===== config.mk =====
export PLATFORM = asap7
export DESIGN_NAME = clk_period_meter
export DESIGN_NICKNAME = d
export VERILOG_FILES = /design/src/rtl/clk_period_meter.sv
export SDC_FILE = /design/constraint.sdc
export NUM_CORES = 1
export LEC_CHECK = 0
export BUFFER_PORTS_ARGS = -buffer_cell BUFx2_ASAP7_75t_R
export CAP_MARGIN = 20
export CORE_AREA = 1.2 1.2 9.5 11.3
export CORNER = TC
export DETAILED_ROUTE_END_ITERATION = 10
export DIE_AREA = 0 0 10.7 12.5
export PLACE_DENSITY = 0.76
export SLEW_MARGIN = 10
export SYNTH_ARGS = -nofsm -noshare
export SYNTH_HDL_FRONTEND = slang
export SYNTH_SLANG_ARGS = --single-unit
export TNS_END_PERCENT = 5

===== constraint.sdc =====
# times in ps, capacitances in fF
create_clock -name i_clk_FPGA -period 364 [get_ports i_clk_FPGA]
set_input_delay 72.8 -clock i_clk_FPGA [delete_from_list [all_inputs] [get_ports i_clk_FPGA]]
set_output_delay 72.8 -clock i_clk_FPGA [all_outputs]
set_load 2 [all_outputs]

===== src/rtl/clk_period_meter.sv =====
// Measures period and high time of a slow clock, sampled as data in the i_clk_FPGA domain.
// Latency: result registered on the cycle after a rise is seen 3 flops downstream of the input.
// Backpressure: none; o_valid is a one-cycle pulse and results hold until the next one.
module clk_period_meter #(
   parameter int CNT_WIDTH = 16,
   parameter int TIMEOUT   = 65535
) (
   input  logic                 i_clk_FPGA,
   input  logic                 i_reset,
   input  logic                 i_clk_meas,
   input  logic                 i_enable,
   input  logic                 i_clear,
   output logic [CNT_WIDTH-1:0] o_period,
   output logic [CNT_WIDTH-1:0] o_high_time,
   output logic                 o_valid,
   output logic                 o_timeout
);

   typedef enum logic [1:0] {
      S_IDLE    = 2'd0,
      S_ARM     = 2'd1,
      S_MEASURE = 2'd2
   } state_t;

   localparam logic [CNT_WIDTH-1:0] LP_TIMEOUT = CNT_WIDTH'(TIMEOUT);

   // r_sync[0..1] form the synchronizer, r_sync[2] is the edge-detect delay stage
   logic [2:0]           r_sync;
   state_t               r_state;
   logic [CNT_WIDTH-1:0] r_cnt;
   logic [CNT_WIDTH-1:0] r_high_cnt;
   logic [CNT_WIDTH-1:0] r_period;
   logic [CNT_WIDTH-1:0] r_high_time;
   logic                 r_valid;
   logic                 r_timeout;

   logic                 w_rise;
   logic                 w_fall;
   logic                 w_to_hit;
   logic [CNT_WIDTH-1:0] w_cnt_inc;
   state_t               w_state_nxt;
   logic [CNT_WIDTH-1:0] w_cnt_nxt;
   logic [CNT_WIDTH-1:0] w_high_cnt_nxt;
   logic [CNT_WIDTH-1:0] w_period_nxt;
   logic [CNT_WIDTH-1:0] w_high_time_nxt;
   logic                 w_valid_nxt;
   logic                 w_timeout_nxt;

   assign w_rise    = r_sync[1] & ~r_sync[2];
   assign w_fall    = ~r_sync[1] & r_sync[2];
   assign w_to_hit  = (r_cnt == LP_TIMEOUT);
   assign w_cnt_inc = (r_cnt == '1) ? r_cnt : r_cnt + CNT_WIDTH'(1);

   // Synchronizer and delay flop run continuously, independent of i_enable
   always_ff @(posedge i_clk_FPGA or negedge i_reset) begin
      if (!i_reset) begin
         r_sync <= 3'b000;
      end else begin
         r_sync <= {r_sync[1:0], i_clk_meas};
      end
   end

   // FSM state register
   always_ff @(posedge i_clk_FPGA or negedge i_reset) begin
      if (!i_reset) begin
         r_state <= S_IDLE;
      end else begin
         r_state <= w_state_nxt;
      end
   end

   // Next-state, counter and result logic; a rise always beats a coincident timeout
   always_comb begin
      w_state_nxt     = r_state;
      w_cnt_nxt       = r_cnt;
      w_high_cnt_nxt  = r_high_cnt;
      w_period_nxt    = r_period;
      w_high_time_nxt = r_high_time;
      w_valid_nxt     = 1'b0;
      w_timeout_nxt   = r_timeout & ~i_clear;

      if (!i_enable) begin
         w_state_nxt    = S_IDLE;
         w_cnt_nxt      = '0;
         w_high_cnt_nxt = '0;
      end else begin
         case (r_state)
            S_IDLE: begin
               w_cnt_nxt      = '0;
               w_high_cnt_nxt = '0;
               w_state_nxt    = S_ARM;
            end
            S_ARM: begin
               if (w_rise) begin
                  w_cnt_nxt   = CNT_WIDTH'(1);
                  w_state_nxt = S_MEASURE;
               end else if (w_to_hit) begin
                  w_timeout_nxt = 1'b1;
                  w_cnt_nxt     = '0;
               end else begin
                  w_cnt_nxt = w_cnt_inc;
               end
            end
            S_MEASURE: begin
               if (w_fall) begin
                  w_high_cnt_nxt = r_cnt;
               end
               if (w_rise) begin
                  w_period_nxt    = r_cnt;
                  w_high_time_nxt = r_high_cnt;
                  w_valid_nxt     = 1'b1;
                  w_cnt_nxt       = CNT_WIDTH'(1);
               end else if (w_to_hit) begin
                  w_timeout_nxt = 1'b1;
                  w_cnt_nxt     = '0;
                  w_state_nxt   = S_ARM;
               end else begin
                  w_cnt_nxt = w_cnt_inc;
               end
            end
            default: begin
               w_state_nxt    = S_IDLE;
               w_cnt_nxt      = '0;
               w_high_cnt_nxt = '0;
            end
         endcase
      end
   end

   // Datapath and output registers
   always_ff @(posedge i_clk_FPGA or negedge i_reset) begin
      if (!i_reset) begin
         r_cnt       <= '0;
         r_high_cnt  <= '0;
         r_period    <= '0;
         r_high_time <= '0;
         r_valid     <= 1'b0;
         r_timeout   <= 1'b0;
      end else begin
         r_cnt       <= w_cnt_nxt;
         r_high_cnt  <= w_high_cnt_nxt;
         r_period    <= w_period_nxt;
         r_high_time <= w_high_time_nxt;
         r_valid     <= w_valid_nxt;
         r_timeout   <= w_timeout_nxt;
      end
   end

   assign o_period    = r_period;
   assign o_high_time = r_high_time;
   assign o_valid     = r_valid;
   assign o_timeout   = r_timeout;

endmodule


==> results.sh, run 1 <==
export IMPL_vias_per_cell=6.00
export IMPL_cp_required_ps=420
export IMPL_nNetsFinal=391
export IMPL_routabilityCongestion=0.523
export IMPL_wire_per_inst_um=1.52
export IMPL_clk_pin_slew_ps=31
export IMPL_root_buffer="BUFx2"
export IMPL_synth_xor_area_share=0.0140
export IMPL_async_flop_share=1.00
export IMPL_place_ws_ps=57.2
export IMPL_cts_buffers=9
export IMPL_syn_inst=278
export IMPL_grt_max_degree=72
export IMPL_grt_setup_unrepaired="false"
export IMPL_ctsHoldBuffers=0
export IMPL_hold_slack_ps=7.95
export IMPL_finalPower_uw=433
export IMPL_ant_nets=0
export IMPL_die_h_um=12.5
export IMPL_start_kind="register"
export IMPL_core_um2=79.8
export IMPL_hp_class="in -> reg"
export IMPL_finClkSkew_ps=7.16
export IMPL_drv_slew=0
export IMPL_cts_tree="done"
export IMPL_synth_area_um2=45.9
export IMPL_hold_viol_final=0
export IMPL_ys_seq_area_frac=0.586
export IMPL_yosysWarnings=1
export IMPL_start_util=0.575
export IMPL_num_io_pins=39
export IMPL_fin_tns_setup_ps=0
export IMPL_placementRows=36
export IMPL_drt_total_wl_um=698
export IMPL_drtIter0Drc=56
export IMPL_synthSimpleGateAreaFrac=0.153
export IMPL_finalSetupViolations=0
export IMPL_min_period_ps=315
export IMPL_clock_latency_ps=62
export IMPL_ir_worst_vdd_mv=2.01
export IMPL_status="finished, final reports clean"
export IMPL_grt_ovfl_total=0
export IMPL_synth_comb_area_leader="compound AO/OA/AOI/OAI gates"
export IMPL_startpoint="r_cnt[3]"
export IMPL_powerDensity_mw_per_mm2=7990
export IMPL_h_tree_depth=3
export IMPL_area_delta_synth_final_pct=18.0
export IMPL_cts_resized=0
export IMPL_tightest_slew_ps=221
export IMPL_n_antenna_cell=0
export IMPL_r2r_start="r_cnt[3]"
export IMPL_critPathMaxFanout=12
export IMPL_layout_drive_gt1_share=0.317
export IMPL_grt_pass1_vias=2478
export IMPL_synth_area_per_cell_um2=0.165
export IMPL_setup_slack_ps=49.4
export IMPL_post_route_period_util=0.864
export IMPL_crit_arrival_ps=371
export IMPL_cp_slowest_stage_delay_ps=83
export IMPL_yosysUniqueCellTypes=26
export IMPL_synth_compound_area_share=0.167
export IMPL_firstDrtPassIters=3
export IMPL_worstSetupPathType="reg -> reg"
export IMPL_postCtsSetupBuffers=0
export IMPL_grt_use_total=0.0673
export IMPL_crit_path_end_kind="register"
export IMPL_max_freq_ghz=3.18
export IMPL_vias=2759
export IMPL_grt_pass1_wl_mm=1.15
export IMPL_dp_hpwl_um=475
export IMPL_clockBufferDepth=2
export IMPL_fp_dieArea_um2=134
export IMPL_crit_slowest_cell="DFFASRHQNx1"
export IMPL_ff2ff_setup_slack_ps=49
export IMPL_relSlewSlack=0.309
export IMPL_dieWidth_um=10.7
export IMPL_p_leak_nw=35.3
export IMPL_synthAdderAreaFrac=0
export IMPL_ys_ff_latch=71
export IMPL_cts_num_sinks=71
export IMPL_min_from="i_clk_meas"
export IMPL_crit_chain="OR4x2, OR3x1, OA21x2, OA211x2"
export IMPL_maxCapViolations=0
export IMPL_port_buffers=38
export IMPL_ys_flop_type="DFFASRHQNx1"
export IMPL_post_route_drc_count=0
==> through the flow <==
step	cells	util	cell area, um2
6_report	460	0.679	54.2
5_1_grt	460	0.679	54.2
4_1_cts	460	0.679	54.2
3_5_place_dp	447	0.663	52.9
3_3_place_gp	447	0.663	52.9
2_1_floorplan	348	-	49.0
==> critical path: cells and delay by family, from the launching register on <==
kind | cells | cell delay, ps
AO/OA/AOI/OAI | 2 | 101
AND/OR/NAND/NOR | 2 | 123
flip-flops | 1 | 83
==> Yosys cell counts, drive strengths merged, types with 3 or more instances <==
library cell,count,share of area
OAI21,7,0.018
XOR2,4,0.014
AND3,11,0.023
DFFASRHQN,71,0.59
OA21,34,0.076
OR2,4,0.0076
OR5,3,0.0076
BUF,20,0.039
OR3,5,0.0095
OR4,4,0.0092
OAI22,16,0.051
OA211,6,0.015
AND2,7,0.017
NAND2,39,0.074
INV,41,0.039
==> layout by cell type, fill, tap and decap left out, drive strengths merged <==
master     count
DFFASRHQN     71
TIEHI         71
BUF           60
INV           41
NAND2         39
OA21          34
OAI22         16
AND3          11
OAI21          7
AND2           7
OA211          6
OR3            5
OR2            4
XOR2           4
OR4            4
OR5            3
AND5           1
NOR2           1
AO32           1
AO221          1
AO21           1
==> kinds of logic after synthesis <==
kind of cell	after synthesis
AO/OA/AOI/OAI	66
flip-flops	71
buffers and inverters	61
XOR/XNOR	4
AND/OR/NAND/NOR	75
other	1
==> where the power goes <==
group,internal (mW),switching [mW]
sequential,0.186,0.00790
clock,0.0595,0.0719
combinational,0.0503,0.0577
==> metal layers <==
layer	vias up	wire length [um]	GRT usage
M2	1553	264	0.149
M5	0	26	0.0263
M6	0	0	0
M1	1045	-	-
M3	131	352	0.135
M4	30	54	0.0215
M7	-	0	0
==> state kept, by name (all words and copies together), names as in the netlist <==
signal,count
o_high_time,16
o_period,16
o_timeout,1
o_valid,1
r_cnt,16
r_high_cnt,16
r_state,2
r_sync,3
==> final timing paths <==
| path | end | depth (start not counted) |
|---|---|---|
| max in group asynchronous | o_high_time[13] | 2 |
| worst max register to register | r_cnt[13] | 4 |
| worst min register to register | r_sync[1] | 1 |
| min in group asynchronous | o_period[7] | 2 |
| worst max-delay path | r_cnt[13] | 4 |
| worst min-delay path | r_sync[0] | 1 |
==> final cells by class <==
cell class,count,area [um2]
Multi-Input combinational cell,145,15.3
Clock buffer,13,1.31
Inverter,41,1.79
Sequential cell,71,26.9
Timing Repair Buffer,47,3.62
Tap cell,72,2.10
Fill cell,435,25.6
Tie cell,71,3.11
Power figures use the tool's default switching activity.
==> run 2: changes to the inputs <==
ABC_AREA = 1   (was unset)
GPL_TIMING_DRIVEN = 0   (was unset)
PLACE_DENSITY = 0.77   (was 0.76)
==> results.sh, run 2 <==
export IMPL_status="finished, final reports clean"
export IMPL_ant_nets=0
export IMPL_tightest_slew_ps=77.5
export IMPL_p_int_uw=345
export IMPL_routabilityCongestion=0.538
export IMPL_start_kind="register"
export IMPL_worstSetupPathType="reg -> reg"
export IMPL_hp_class="in -> async"
export IMPL_syn_inst=312
export IMPL_crit_arrival_ps=315
export IMPL_hold_viol_final=0
export IMPL_min_period_ps=274
export IMPL_fp_dieArea_um2=134
export IMPL_fin_tns_setup_ps=0
export IMPL_layout_drive_gt1_share=0.194
export IMPL_cts_tree="done"
export IMPL_synth_area_um2=46.8
export IMPL_powerDensity_mw_per_mm2=9040
export IMPL_vias=2861
export IMPL_cts_num_sinks=71
export IMPL_dieWidth_um=10.7
export IMPL_port_buffers=38
export IMPL_synth_top_area_frac=0.575
export IMPL_firstDrtPassIters=4
export IMPL_synth_area_top_cells="DFFASRHQNx1 (57%), NOR2x1 (9.7%), INVx1 (7.2%)"
export IMPL_synth_area_per_cell_um2=0.150
export IMPL_yosysUniqueCellTypes=26
export IMPL_ctsHoldBuffers=0
export IMPL_grt_pass1_wl_mm=1.27
export IMPL_core_um2=79.8
export IMPL_die_h_um=12.5
export IMPL_yosysWarnings=1
export IMPL_grt_ovfl_total=0
export IMPL_root_buffer="BUFx2"
export IMPL_power_frac_comb=0.257
export IMPL_clockBufferDepth=2
export IMPL_postCtsSetupBuffers=0
export IMPL_maxCapViolations=0
export IMPL_grt_use_total=0.0741
export IMPL_vias_per_cell=5.60
export IMPL_p_leak_nw=35.9
export IMPL_cp_required_ps=405
export IMPL_placementRows=36
export IMPL_ys_seq_area_frac=0.575
export IMPL_grt_setup_unrepaired="false"
export IMPL_post_route_drc_count=0
export IMPL_start_util=0.587
export IMPL_max_freq_ghz=3.65
export IMPL_ys_ff_latch=71
export IMPL_finClkSkew_ps=7.59
export IMPL_cts_resized=0
export IMPL_hold_slack_ps=9.12
export IMPL_drt_total_wl_um=738
export IMPL_nNetsFinal=439
export IMPL_post_route_period_util=0.753
export IMPL_drtIter0Drc=33
export IMPL_finalSetupViolations=0
export IMPL_layout_cells_most_common="INVx1"
export IMPL_async_flop_share=1.00
export IMPL_rr_worst_depth=6
export IMPL_swShare=0.331
export IMPL_grt_pass1_vias=2785
export IMPL_synth_common_cells="INVx1 (77), DFFASRHQNx1 (71), NOR2x1 (52)"
export IMPL_critPathMaxFanout=10
export IMPL_h_tree_depth=3
export IMPL_grt_max_degree=31
export IMPL_crit_path_end_kind="register"
export IMPL_drv_slew=0
export IMPL_relSlewSlack=0.758
export IMPL_p_seq_frac=0.462
export IMPL_dp_hpwl_um=576
export IMPL_synth_largest_area_cell="DFFASRHQNx1"
export IMPL_p_switching_uw=171
export IMPL_n_antenna_cell=0
export IMPL_layout_common_cells="INVx1 (77), DFFASRHQNx1 (71), TIEHIx1 (71)"
export IMPL_synthMostInstantiatedCell="INVx1"
export IMPL_fin_util=0.715
export IMPL_setup_slack_ps=90.0
export IMPL_clk_pin_slew_ps=38
export IMPL_area_delta_synth_final_pct=21.8
export IMPL_clockPowerShare=0.280
export IMPL_clock_latency_ps=64
export IMPL_ir_worst_vdd_mv=2.26
export IMPL_place_ws_ps=95.6
export IMPL_ys_flop_type="DFFASRHQNx1"
export IMPL_cts_buffers=9
export IMPL_num_io_pins=39
export IMPL_wire_per_inst_um=1.44
run 2: changes by cell type after synthesis, moves of 5 or more:
cell	previous run	this run
AO22x1	0	17
AND3x2	7	0
INVx1	41	77
AO21x1	1	35
OA21x2	34	2
OAI22x1	16	0
NAND2x1	39	9
AND4x1	0	5
OA211x2	6	0
NOR2x1	1	52
BUFx2	12	5
run 2: worst paths after layout:
check                           start        endpoint  slack, ps
setup / recovery             r_cnt[0]       r_cnt[11]         90
hold / removal                i_reset   r_high_cnt[0]          9
setup reg to reg             r_cnt[0]       r_cnt[11]         90
hold reg to reg             r_sync[0]       r_sync[1]         47
max in group asynchronous     i_reset  r_high_cnt[10]        248
min in group i_clk_FPGA    i_clk_meas       r_sync[0]         19
run 2: through the flow:
stage | instance area [um2] | power, mW | cells
global route | 57.1 | 0.536 | 511
detailed placement | 55.4 | 0.379 | 494
CTS | 57.0 | 0.521 | 510
floorplan | 49.9 | 0.331 | 382
global placement | 54.8 | 0.375 | 492
finish | 57.1 | 0.516 | 511
run 2: final cells by class:
type,count,area (um2)
clock inverter,3,0.277
clock buffer,13,1.31
timing repair buffer,41,3.48
multi-input combinational,153,15.6
tap,72,2.10
fill,445,22.7
sequential,71,26.9
inverter,78,3.43
buffer,9,0.831
tie,71,3.11
run 2: cells by family (layout without fill, tap and decap cells):
| logic type | Yosys count | in the layout | synth area share |
|---|---|---|---|
| buf+inv | 87 | 144 | 0.0909 |
| simple gates | 82 | 82 | 0.168 |
| flops | 71 | 71 | 0.575 |
| compound gates | 65 | 65 | 0.145 |
| xor+xnor | 6 | 6 | 0.0205 |
| other cells | 1 | 71 | 0.000934 |
run 2: power by group through the flow:
| stage | registers (mW) | logic [mW] | clock network (mW) |
|---|---|---|---|
| final | 0.239 | 0.133 | 0.145 |
| after global routing | 0.241 | 0.142 | 0.154 |
| after CTS | 0.239 | 0.134 | 0.147 |
| after detailed placement | 0.245 | 0.134 | 0 |
| after global placement | 0.245 | 0.130 | 0 |
| after floorplan | 0.242 | 0.0886 | 0 |
run 2: layer usage:
| layer | routed length (um) | track usage |
|---|---|---|
| M2 | 258 | 0.159 |
| M3 | 385 | 0.157 |
| M4 | 67 | 0.0197 |
| M5 | 27 | 0.0250 |
| M6 | 0 | 0 |
| M7 | 0 | 0 |
run 2: worst max-delay path: stages (launching register included):
cell and delay [ps]:
DFFASRHQNx1 84, NOR2x2 26, NAND2x2 27, NOR2x2 28, NAND3x2 32, NAND2x2 32
AOI21x1 20
